`config.mk`:
```
export PLATFORM = asap7
export DESIGN_NAME = muldiv_unit
export DESIGN_NICKNAME = d
export VERILOG_FILES = /design/src/rtl/muldiv_pkg.sv /design/src/rtl/muldiv_negate.sv /design/src/rtl/muldiv_unit.sv
export SDC_FILE = /design/constraint.sdc
export NUM_CORES = 1
export LEC_CHECK = 0
export BUFFER_PORTS_ARGS = -buffer_cell BUFx2_ASAP7_75t_R
export CAP_MARGIN = 20
export CORE_MARGIN = 1.5
export CORE_UTILIZATION = 45
export CORNER = BC
export DETAILED_ROUTE_END_ITERATION = 10
export SETUP_SLACK_MARGIN = 10.0
export SYNTH_ARGS = -nofsm -noshare
export SYNTH_HDL_FRONTEND = slang
export SYNTH_SLANG_ARGS = --single-unit
```
`constraint.sdc`:
```
# times in ps, capacitances in fF
create_clock -name clk -period 550 [get_ports clk]
set_input_delay 27.5 -clock clk [delete_from_list [all_inputs] [get_ports clk]]
set_output_delay 27.5 -clock clk [all_outputs]
set_load 3 [all_outputs]
```
`src/rtl/muldiv_pkg.sv`:
```
`default_nettype none
// ==========================================================================
// muldiv_pkg - op/state encodings and width-generic constant helpers
// Revision: 1.0
// ==========================================================================
package muldiv_pkg;

  localparam logic [2:0] OP_MUL    = 3'b000;
  localparam logic [2:0] OP_MULH   = 3'b001;
  localparam logic [2:0] OP_MULHSU = 3'b010;
  localparam logic [2:0] OP_MULHU  = 3'b011;
  localparam logic [2:0] OP_DIV    = 3'b100;
  localparam logic [2:0] OP_DIVU   = 3'b101;
  localparam logic [2:0] OP_REM    = 3'b110;
  localparam logic [2:0] OP_REMU   = 3'b111;

  typedef enum logic [1:0] {
    ST_IDLE = 2'd0,
    ST_CALC = 2'd1,
    ST_FIX  = 2'd2
  } state_e;

  localparam int MAX_XLEN = 128;

  function automatic logic [MAX_XLEN-1:0] min_int(input int xlen);
    return {{(MAX_XLEN-1){1'b0}}, 1'b1} << (xlen - 1);
  endfunction

  function automatic logic [MAX_XLEN-1:0] all_ones(input int xlen);
    return ({{(MAX_XLEN-1){1'b0}}, 1'b1} << xlen) - {{(MAX_XLEN-1){1'b0}}, 1'b1};
  endfunction

  function automatic logic op_a_signed(input logic [2:0] op);
    return op inside {OP_MULH, OP_MULHSU, OP_DIV, OP_REM};
  endfunction

  function automatic logic op_b_signed(input logic [2:0] op);
    return op inside {OP_MULH, OP_DIV, OP_REM};
  endfunction

endpackage
`default_nettype wire

```
`src/rtl/muldiv_negate.sv`:
```
`default_nettype none
// ==========================================================================
// muldiv_negate - combinational conditional two's-complement of width W
// Revision: 1.0
// ==========================================================================
module muldiv_negate #(
  parameter int W = 32
) (
  input  logic         neg_i,
  input  logic [W-1:0] val_i,
  output logic [W-1:0] val_o
);

  assign val_o = neg_i ? (~val_i + {{(W-1){1'b0}}, 1'b1}) : val_i;

endmodule
`default_nettype wire

```
`src/rtl/muldiv_unit.sv`:
```
`default_nettype none
// ==========================================================================
// muldiv_unit - multi-cycle MUL/MULH*/DIV*/REM* unit; MULDIV_RESULT_CACHE_EN adds a divide result cache
// Revision: 1.0
// ==========================================================================
module muldiv_unit
  import muldiv_pkg::*;
#(
  parameter int XLEN  = 32,
  parameter int TAG_W = 5,
  parameter int CNT_W = $clog2(XLEN) + 1
) (
  input  logic             clk,
  input  logic             rst_n,
  input  logic             start_i,
  input  logic [2:0]       op_i,
  input  logic [XLEN-1:0]  op_a_i,
  input  logic [XLEN-1:0]  op_b_i,
  input  logic [TAG_W-1:0] tag_i,
  input  logic             flush_i,
  output logic [XLEN-1:0]  result_o,
  output logic [TAG_W-1:0] tag_o,
  output logic             busy_o,
  output logic             ready_o
);

  localparam logic [XLEN-1:0]  C_MIN_INT = XLEN'(min_int(XLEN));
  localparam logic [XLEN-1:0]  C_ONES    = XLEN'(all_ones(XLEN));
  localparam logic [CNT_W-1:0] C_LAST    = CNT_W'(XLEN - 1);

  state_e              state_q;
  logic [2:0]          op_q;
  logic                neg_q;
  logic                busy_q;
  logic [CNT_W-1:0]    cnt_q;
  logic [XLEN-1:0]     m_q;
  logic [2*XLEN-1:0]   prod_q;
  logic [2*XLEN-1:0]   prod_d;
  logic [TAG_W-1:0]    tag_q;

  logic                w_sa, w_sb, w_neg_start, w_div0, w_ovf, w_hit, w_accept;
  logic [XLEN-1:0]     w_mag_a, w_mag_b, w_res;
  logic [XLEN:0]       w_add, w_shl, w_diff;
  logic [2*XLEN-1:0]   w_fix_in, w_fix, w_hit_prod;

  assign w_sa        = op_a_signed(op_i) & op_a_i[XLEN-1];
  assign w_sb        = op_b_signed(op_i) & op_b_i[XLEN-1];
  assign w_neg_start = (op_i == OP_REM) ? w_sa : (w_sa ^ w_sb);
  assign w_div0      = op_i[2] && (op_b_i == '0);
  assign w_ovf       = ((op_i == OP_DIV) || (op_i == OP_REM)) &&
                       (op_a_i == C_MIN_INT) && (op_b_i == C_ONES);
  assign w_accept    = (state_q == ST_IDLE) && start_i && !flush_i;

  muldiv_negate #(.W(XLEN)) u_mag_a (.neg_i(w_sa), .val_i(op_a_i), .val_o(w_mag_a));
  muldiv_negate #(.W(XLEN)) u_mag_b (.neg_i(w_sb), .val_i(op_b_i), .val_o(w_mag_b));

  // prod_q holds {acc, multiplier} for multiply and {remainder, quotient} for divide
  assign w_add  = {1'b0, prod_q[2*XLEN-1:XLEN]} + (prod_q[0] ? {1'b0, m_q} : '0);
  assign w_shl  = prod_q[2*XLEN-1:XLEN-1];
  assign w_diff = w_shl - {1'b0, m_q};

  always_comb begin
    if (!op_q[2]) begin
      prod_d = {w_add, prod_q[XLEN-1:1]};
    end else if (w_diff[XLEN]) begin
      prod_d = {w_shl[XLEN-1:0], prod_q[XLEN-2:0], 1'b0};
    end else begin
      prod_d = {w_diff[XLEN-1:0], prod_q[XLEN-2:0], 1'b1};
    end
  end

  assign w_fix_in = !op_q[2] ? prod_q :
                    {{XLEN{1'b0}}, (op_q[1] ? prod_q[2*XLEN-1:XLEN] : prod_q[XLEN-1:0])};

  muldiv_negate #(.W(2*XLEN)) u_fix (.neg_i(neg_q), .val_i(w_fix_in), .val_o(w_fix));

  assign w_res    = ((op_q == OP_MUL) || op_q[2]) ? w_fix[XLEN-1:0] : w_fix[2*XLEN-1:XLEN];
  assign ready_o  = (state_q == ST_FIX) && !flush_i;
  assign result_o = ready_o ? w_res : '0;
  assign tag_o    = tag_q;
  assign busy_o   = busy_q;

`ifdef MULDIV_RESULT_CACHE_EN
  logic              cv_q, cs_q, ks_q;
  logic [XLEN-1:0]   ca_q, cb_q, ka_q, kb_q;
  logic [2*XLEN-1:0] cp_q;

  // Cached entry keeps raw magnitudes; sign correction is re-derived on a hit
  assign w_hit      = cv_q && op_i[2] && (op_a_i == ca_q) && (op_b_i == cb_q) && (cs_q == !op_i[0]);
  assign w_hit_prod = cp_q;

  always_ff @(posedge clk or negedge rst_n) begin
    if (!rst_n) begin
      cv_q <= 1'b0;
      cs_q <= 1'b0;
      ks_q <= 1'b0;
      ca_q <= '0;
      cb_q <= '0;
      ka_q <= '0;
      kb_q <= '0;
      cp_q <= '0;
    end else begin
      if (w_accept) begin
        ka_q <= op_a_i;
        kb_q <= op_b_i;
        ks_q <= !op_i[0];
      end
      if ((state_q == ST_FIX) && busy_q && op_q[2] && !flush_i) begin
        cv_q <= 1'b1;
        ca_q <= ka_q;
        cb_q <= kb_q;
        cs_q <= ks_q;
        cp_q <= prod_q;
      end
    end
  end
`else
  assign w_hit      = 1'b0;
  assign w_hit_prod = '0;
`endif

  always_ff @(posedge clk or negedge rst_n) begin
    if (!rst_n) begin
      state_q <= ST_IDLE;
      op_q    <= '0;
      neg_q   <= 1'b0;
      busy_q  <= 1'b0;
      cnt_q   <= '0;
      m_q     <= '0;
      prod_q  <= '0;
      tag_q   <= '0;
    end else begin
      case (state_q)
        ST_IDLE: begin
          if (w_accept) begin
            op_q   <= op_i;
            tag_q  <= tag_i;
            cnt_q  <= C_LAST;
            neg_q  <= w_neg_start;
            m_q    <= op_i[2] ? w_mag_b : w_mag_a;
            prod_q <= {{XLEN{1'b0}}, (op_i[2] ? w_mag_a : w_mag_b)};
            if (w_div0) begin
              prod_q  <= {op_a_i, C_ONES};
              neg_q   <= 1'b0;
              state_q <= ST_FIX;
            end else if (w_ovf) begin
              prod_q  <= {{XLEN{1'b0}}, C_MIN_INT};
              neg_q   <= 1'b0;
              state_q <= ST_FIX;
            end else if (w_hit) begin
              prod_q  <= w_hit_prod;
              state_q <= ST_FIX;
            end else begin
              busy_q  <= 1'b1;
              state_q <= ST_CALC;
            end
          end
        end
        ST_CALC: begin
          if (flush_i) begin
            busy_q  <= 1'b0;
            state_q <= ST_IDLE;
          end else begin
            prod_q <= prod_d;
            cnt_q  <= cnt_q - 1'b1;
            if (cnt_q == '0) begin
              state_q <= ST_FIX;
            end
          end
        end
        ST_FIX: begin
          busy_q  <= 1'b0;
          state_q <= ST_IDLE;
        end
        default: begin
          busy_q  <= 1'b0;
          state_q <= ST_IDLE;
        end
      endcase
    end
  end

endmodule
`default_nettype wire

```
==> results.rst, run 1 <==
.. list-table::
   :header-rows: 1

   * - Metric
     - Value
   * - Status
     - finished, final reports clean
   * - Warnings from Yosys
     - 1
   * - Synthesized area per cell
     - between 0.1 and 0.15 um2
   * - Element type at the critical path end
     - primary output
   * - CP Cell Sequence
     - BUFx6f, INVx3, BUFx6f, AO21x2, BUFx3, AO21x1, OA211x2, BUFx2
   * - Worst reg-to-reg setup slack
     - between 80 and 90 ps
   * - Most frequent cells in the layout
     - 290 x AO21x1, 222 x XNOR2x2, 188 x AND2x2
   * - Static power due to leakage
     - 189 nW
   * - Post-synthesis share of cell area spent on and, or, nand and nor gates
     - 0.260
   * - Top metal layer carrying routed signals
     - M6
   * - Final setup violating endpoints
     - 0
   * - Worst ir drop on vdd
     - about 4.8 mV
   * - Family of cells with the greatest summed delay on the critical path
     - buffers and inverters
   * - Die span in y
     - 27.1 um
   * - Combinational family with the most area after synthesis
     - compound AO/OA/AOI/OAI gates
   * - Final Max Tran Viols
     - 0
   * - Register bit total from synthesis
     - 114
   * - Overall overflow remaining after global route
     - 0
   * - Data arrival at the endpoint of the critical path
     - 512 ps
   * - M3 WL
     - 4.18 mm
   * - Number of H-tree levels
     - 4
   * - Source-to-sink clock delay at the later pin of the worst-skew pair
     - 65 ps
   * - Clock tree from TritonCTS
     - done
   * - Clock transition at path regs
     - 10 ps
   * - DRC violation count after routing
     - 0
   * - Async set or reset register ratio after synthesis
     - 1.00
   * - Post-layout min period
     - roughly 540 ps
   * - Share of synthesized cell area in full adder, half adder and majority cells
     - 0.0256
   * - Maximum number of pins on one net before global-route repair
     - 100
   * - Effective utilization at floorplan
     - 0.459
   * - Most repeated library cell on the critical path
     - BUFx6f
   * - TritonCTS buffer count
     - 17
   * - Setup repair after global routing missed its margin
     - no
   * - Syn Std Cell Area
     - 262 um2
   * - Via count
     - 23700
   * - Wire length of the first global-routing pass
     - ~13 mm
   * - Most common cell after layout, fill and taps aside
     - AO21x1
   * - GR Util All Layers
     - 0.141
   * - I/O pin total
     - 115
   * - Maximum fanout encountered on the critical timing path
     - 84
   * - CTS root buffer
     - BUFx8
   * - Data required time at the worst endpoint
     - 523 ps
   * - Clock sink total
     - 114
   * - Final worst-path cycle share
     - 0.981
   * - Post CTS Setup Buffer Count
     - 0
   * - Routed wire per std cell
     - 3.48 um
   * - RD Place Congestion
     - between 0.6 and 0.7
   * - Count of final hold-check violations
     - 0
   * - Area enclosed by the die boundary
     - 737 um2
   * - Antenna Diode Count
     - 0
   * - Power per Cell Area
     - 13200 nW/um2
   * - Post-synthesis cell count
     - between 2000 and 2500
   * - Via-per-instance ratio
     - between 9 and 10
   * - Width of the chip
     - 27.1 um
   * - Fin util
     - 0.491
   * - Total length of routed M4 wires
     - 1.33 mm
   * - Placement row count
     - 88
   * - Final std cells w/o fill
     - roughly 2600
   * - Kind of start point of the critical path
     - register
   * - Number of iterations in the first detailed-routing pass
     - 4
   * - Post-synthesis cell type count
     - 43
   * - Total buffers and inverters traversed by the critical path
     - 5
   * - DRT Wirelength
     - 8.95 mm
   * - Worst Max-Slew Pin Slew
     - 214 ps
   * - Fraction of final layout cells sized beyond drive strength 1
     - 0.460
   * - Register area share after synthesis
     - 0.165
   * - Sum of routed wire segments on M2
     - 3.19 mm
   * - Max-Cap Viols
     - 0
   * - Cell type of the slowest stage on the worst timing path
     - INVx3
   * - Most common flop cell mapped by yosys
     - DFFASRHQNx1
   * - Slowest stage delay, CP
     - approximately 58 ps
   * - Post-Route Skew
     - 9.22 ps
   * - Maximum clock path buffer count
     - 2
   * - Peak Freq
     - 1850 MHz
   * - Share of the synthesized netlist area taken by xor and xnor gates
     - 0.161
   * - Sum Neg Setup Slack
     - 0 ps
   * - Total instance count after detailed placement
     - 2510
   * - Layout area overhead
     - 7.12%
   * - Count of port buffers added during placement
     - 114
   * - Worst-case headroom to the max-slew limit
     - 0.330
   * - Worst min-delay path category
     - in2async
   * - Final net count
     - 2462
   * - Initial detailed-routing violation count
     - 598
   * - Complex-gate fraction of the synthesized area
     - 0.317
   * - Routed Antenna Nets
     - 0
   * - Detailed-placement wirelength estimate
     - 6.72 mm
   * - Floorplan Core Area
     - 572 um2
   * - CP Class
     - reg2out
   * - Number of global-route vias before repair
     - approximately 20000
-- worst register-to-register path, delay by kind of cell, from the launching register on --
family	cells	stage delay, ps
buffers and inverters	1	45
adders and majority gates	1	19
and+or+nand+nor	3	147
DFF	1	76
AOI/OAI and AO/OA	6	161
-- cell usage after synthesis, types with 5 or more instances --
cell type    number  area share
AND2x2          188       0.063
AND3x1          123       0.041
AND4x1           25      0.0097
AND5x1           11      0.0049
AO21x1          291       0.097
AO221x1          29       0.016
AO22x1            8      0.0040
AO31x2            5      0.0044
AO32x1           19      0.0084
AOI211x1          7      0.0047
AOI21x1          37       0.016
AOI22x1           6      0.0033
BUFx2           190       0.053
DFFASRHQNx1     114        0.16
INVx1           117       0.020
MAJx2            48       0.024
NAND2x1         130       0.043
NOR2x1           65       0.022
OA211x2         119       0.053
OA21x2          157       0.061
OA22x2            8      0.0044
OA33x2           17      0.0094
OAI21x1          47       0.021
OAI22x1           6      0.0033
OR2x2            59       0.020
OR3x1            84       0.028
OR4x1            31       0.012
OR5x1            20      0.0089
XNOR2x2         222        0.14
XOR2x2           41       0.025
-- power by group --
group          internal (mW)  switching (mW)  total [mW]
logic                   1.37            1.19        2.56
registers              0.390           0.215       0.605
clock network          0.359           0.182       0.541
total                   2.12            1.58        3.71
-- layer usage --
layer	GRT usage	up-vias
M7	0	-
M6	0	0
M5	0.0303	6
M4	0.0579	206
M3	0.274	1997
M2	0.326	13300
M1	-	8184
-- registers in the layout, indices dropped and copies added (netlist names) --
signal   count
neg_q        1
prod_q      64
m_q         32
state_q      2
cnt_q        6
op_q         3
busy_o       1
tag_o        5
-- path summary, 6_finish.rpt --
| kind | from | endpoint | depth (start not counted) |
|---|---|---|---|
| max | op_q[2] | result_o[13] | 8 |
| min | rst_n | prod_q[50] | 2 |
| max reg2reg | prod_q[39] | prod_q[59] | 11 |
| min reg2reg | cnt_q[4] | cnt_q[4] | 1 |
| max in group asynchronous | rst_n | prod_q[54] | 3 |
| min in group clk | op_a_i[15] | prod_q[47] | 3 |
-- per-stage QoR --
| stage | hold slack [ps] | total power [mW] | setup WS (ps) | area [um2] |
|---|---|---|---|---|
| final | 4.31 | 3.71 | 10.6 | 281 |
| after global routing | 2.23 | 3.79 | 18.3 | 281 |
| after CTS | 1.03 | 3.66 | 31.6 | 281 |
| after detailed placement | 42.4 | 3.11 | 102 | 271 |
| after global placement | 41.9 | 3.10 | 104 | 271 |
| after floorplan | 10.6 | 2.79 | 77.5 | 267 |
-- timing repair --
action,4_1_cts,5_1_grt
hold buffers,30,0
endpoints found under the setup margin,0,8
resized for setup,0,2
endpoints found under the hold margin,45,0
-- kinds of logic (layout without fill, tap and decap cells) --
| logic type | Yosys count | after routing |
|---|---|---|
| and+or+nand+nor | 751 | 751 |
| xor gates and xnor gates | 263 | 263 |
| other | 1 | 114 |
| AOI/OAI and AO/OA | 769 | 769 |
| DFF | 114 | 114 |
| buffers and inverters | 307 | 336 |
| adders and majority gates | 50 | 50 |
-- cell type report --
class | count | area [um2]
Fill cell | 3188 | 291
Sequential cell | 114 | 43.2
Tap cell | 176 | 5.13
Inverter | 117 | 5.16
Clock inverter | 8 | 0.744
Tie cell | 114 | 4.99
Multi-Input combinational cell | 1833 | 200
Timing Repair Buffer | 187 | 14.9
Clock buffer | 24 | 6.72
No activity file was read; power rests on OpenSTA's default activity.
==> inputs of run 2 (changes only) <==
Settings changed: CTS_BUF_LIST from default to BUFx16f_ASAP7_75t_R.
Clock period 550 ps to 650 ps, I/O delays scaled along.
==> results.rst, run 2 (synthesis gave the netlist of run 1 again) <==
.. list-table::
   :header-rows: 1

   * - Metric
     - Value
   * - Status
     - finished, final reports clean (unchanged)
   * - I/O pin total
     - 115 (unchanged)
   * - Floorplan Core Area
     - 572 um2 (unchanged)
   * - Maximum fanout encountered on the critical timing path
     - 46 (was 84)
   * - Final net count
     - 2428 (was 2462)
   * - Wire length of the first global-routing pass
     - 12.5 mm (was 12.6 mm)
   * - Routed wire per std cell
     - 3.49 um (was 3.48 um)
   * - Antenna Diode Count
     - 0 (unchanged)
   * - Initial detailed-routing violation count
     - 648 (was 598)
   * - Data required time at the worst endpoint
     - 618 ps (was 523 ps)
   * - Cell type of the slowest stage on the worst timing path
     - DFFASRHQNx1 (was INVx3)
   * - Biggest registers after layout
     - prod_q: 64 flops, m_q: 32 flops, cnt_q: 6 flops (unchanged)
   * - Worst-case headroom to the max-slew limit
     - 0.406 (was 0.330)
   * - Most frequent cells in the layout
     - 291 x AO21x1, 222 x XNOR2x2, 188 x AND2x2 (was 290 x AO21x1, 222 x XNOR2x2, 188 x AND2x2)
   * - Effective utilization at floorplan
     - 0.459 (unchanged)
   * - Post-layout min period
     - 531 ps
   * - Routed Antenna Nets
     - 0 (unchanged)
   * - Count of port buffers added during placement
     - 114 (unchanged)
   * - Placement row count
     - 88 (unchanged)
   * - Area enclosed by the die boundary
     - 737 um2 (unchanged)
   * - GR Util All Layers
     - 0.139 (was 0.141)
   * - Number of iterations in the first detailed-routing pass
     - 4 (unchanged)
   * - Slowest stage delay, CP
     - 85 ps (was 58 ps)
   * - Setup repair after global routing missed its margin
     - no (unchanged)
   * - Post CTS Setup Buffer Count
     - 0 (unchanged)
   * - DRT Wirelength
     - 8.85 mm (was 8.95 mm)
   * - Worst ir drop on vdd
     - 3.70 mV (was 4.84 mV)
   * - Clock sink total
     - 114 (unchanged)
   * - Most repeated library cell on the critical path
     - AO21x1 (was BUFx6f)
   * - Element type at the critical path end
     - primary output (unchanged)
   * - Post-Route Skew
     - 10.2 ps (was 9.22 ps)
   * - Flip-flop count of the largest register, all copies and words added
     - 64 (unchanged)
   * - Clock tree from TritonCTS
     - done (unchanged)
   * - Layout area overhead
     - 5.97% (was 7.12%)
   * - Register with the most flip-flops
     - prod_q (unchanged)
   * - Maximum number of pins on one net before global-route repair
     - 73 (was 100)
   * - Number of global-route vias before repair
     - 19800 (about the same)
   * - Peak Freq
     - 1880 MHz
   * - Final Max Tran Viols
     - 0 (unchanged)
   * - Final worst-path cycle share
     - 0.817
   * - Source-to-sink clock delay at the later pin of the worst-skew pair
     - 55 ps (was 65 ps)
   * - Sum Neg Setup Slack
     - 0 ps (unchanged)
   * - Via-per-instance ratio
     - 9.25 (was 9.20)
   * - Most common cell after layout, fill and taps aside
     - AO21x1 (unchanged)
   * - Worst Max-Slew Pin Slew
     - 190 ps (was 214 ps)
   * - Data arrival at the endpoint of the critical path
     - 499 ps (was 512 ps)
   * - Overall overflow remaining after global route
     - 0 (unchanged)
   * - Worst Hold Slack
     - 0.699 ps (was 4.31 ps)
   * - Die span in y
     - 27.1 um (unchanged)
   * - Static power due to leakage
     - 186 nW (was 189 nW)
   * - TritonCTS buffer count
     - 17 (unchanged)
   * - Power per Cell Area
     - 11100 nW/um2 (was 13200 nW/um2)
   * - CP Class
     - reg2out (unchanged)
   * - CTS root buffer
     - BUFx16f (was BUFx8)
   * - Count of hold-fix buffers inserted at cts
     - 9 (was 30)
   * - Fraction of final layout cells sized beyond drive strength 1
     - 0.452 (was 0.460)
   * - Final setup violating endpoints
     - 0 (unchanged)
   * - Kind of start point of the critical path
     - register (unchanged)
   * - Maximum clock path buffer count
     - 2 (unchanged)
   * - Max-Cap Viols
     - 0 (unchanged)
   * - Count of final hold-check violations
     - 0 (unchanged)
   * - Clock transition at path regs
     - 10 ps (about the same)
   * - CP Cell Sequence
     - NOR2x1, BUFx3, AO21x1, AND4x1, AND3x1, AND5x1, AND3x1, OA211x2, AO21x1, NAND2x1, AO21x1, OA211x2, BUFx2 (was BUFx6f, INVx3, BUFx6f, AO21x2, BUFx3, AO21x1, OA211x2, BUFx2)
   * - Detailed-placement wirelength estimate
     - 6.74 mm (was 6.72 mm)
   * - Number of fill cells in the layout
     - 3073 (was 3188)
   * - RD Place Congestion
     - 0.639 (was 0.649)
   * - Post_cts resized
     - 0 (unchanged)
   * - Via count
     - 23500 (was 23700)
   * - Width of the chip
     - 27.1 um (unchanged)
   * - Number of H-tree levels
     - 4 (unchanged)
   * - DRC violation count after routing
     - 0 (unchanged)
   * - Worst min-delay path category
     - in2async (unchanged)
[run 2: cell types whose count changed in the layout (fill, tap and decap cells not counted)]
cell          change
BUFx2            -22
INVx2             +1
BUFx8             -2
BUFx6f            -3
INVx3             +1
AO21x1            +1
BUFx16f           +1
BUFx3            -10
INVx4             -2
AO21x2            -1
INVx5             +5
BUFx12            -5
CKINVDCx5p33      +2
[run 2: area by class of cell]
class	instances	area (um2)	area share
repair buffers	153	12.1	0.0435
inverters	117	5.15	0.0185
clock inverters	15	1.87	0.00671
clock buffers	17	5.45	0.0196
well taps	176	5.13	0.0185
flip-flops and latches	114	43.2	0.155
multi-input cells	1833	200	0.720
tie cells	114	4.99	0.0179
[run 2: worst max-delay path, delay by kind of cell (launching register included)]
kind | cells | cell delay, ps
simple gates | 6 | 181
buf+inv | 2 | 56
flops | 1 | 85
compound gates | 5 | 113
[run 2: metal layers]
metal	global-route usage	vias to the layer above	wire, um
M7	0	-	0
M6	0	0	1
M5	0.0274	4	214
M4	0.0506	164	1130
M3	0.284	1901	4300
M2	0.314	13300	3210
M1	-	8117	-
[run 2: path summary, 6_finish.rpt]
path	startpoint	end	slack [ps]	cells after the start
worst max-delay path	op_q[1]	result_o[30]	119	13
worst min-delay path	rst_n	m_q[21]	0.7	2
worst max register to register	prod_q[49]	prod_q[59]	179	11
worst min register to register	cnt_q[4]	cnt_q[4]	43	1
max in group asynchronous	rst_n	m_q[6]	543	3
min in group clk	op_a_i[30]	prod_q[62]	8	3
[run 2: power breakdown]
group	switching, mW	total, mW	internal (mW)
clock network	0.166	0.421	0.255
registers	0.215	0.545	0.330
logic	0.962	2.11	1.15
[run 2: metrics by stage]
stage,area [um2],power (mW),instances,util,setup slack [ps]
final,278,3.08,2539,0.486,119
after CTS,278,3.04,2539,0.486,114
after global placement,270,2.61,2496,0.471,182
after global routing,278,3.14,2539,0.486,99.4
after detailed placement,270,2.61,2498,0.472,179
after floorplan,267,2.36,2368,-,177
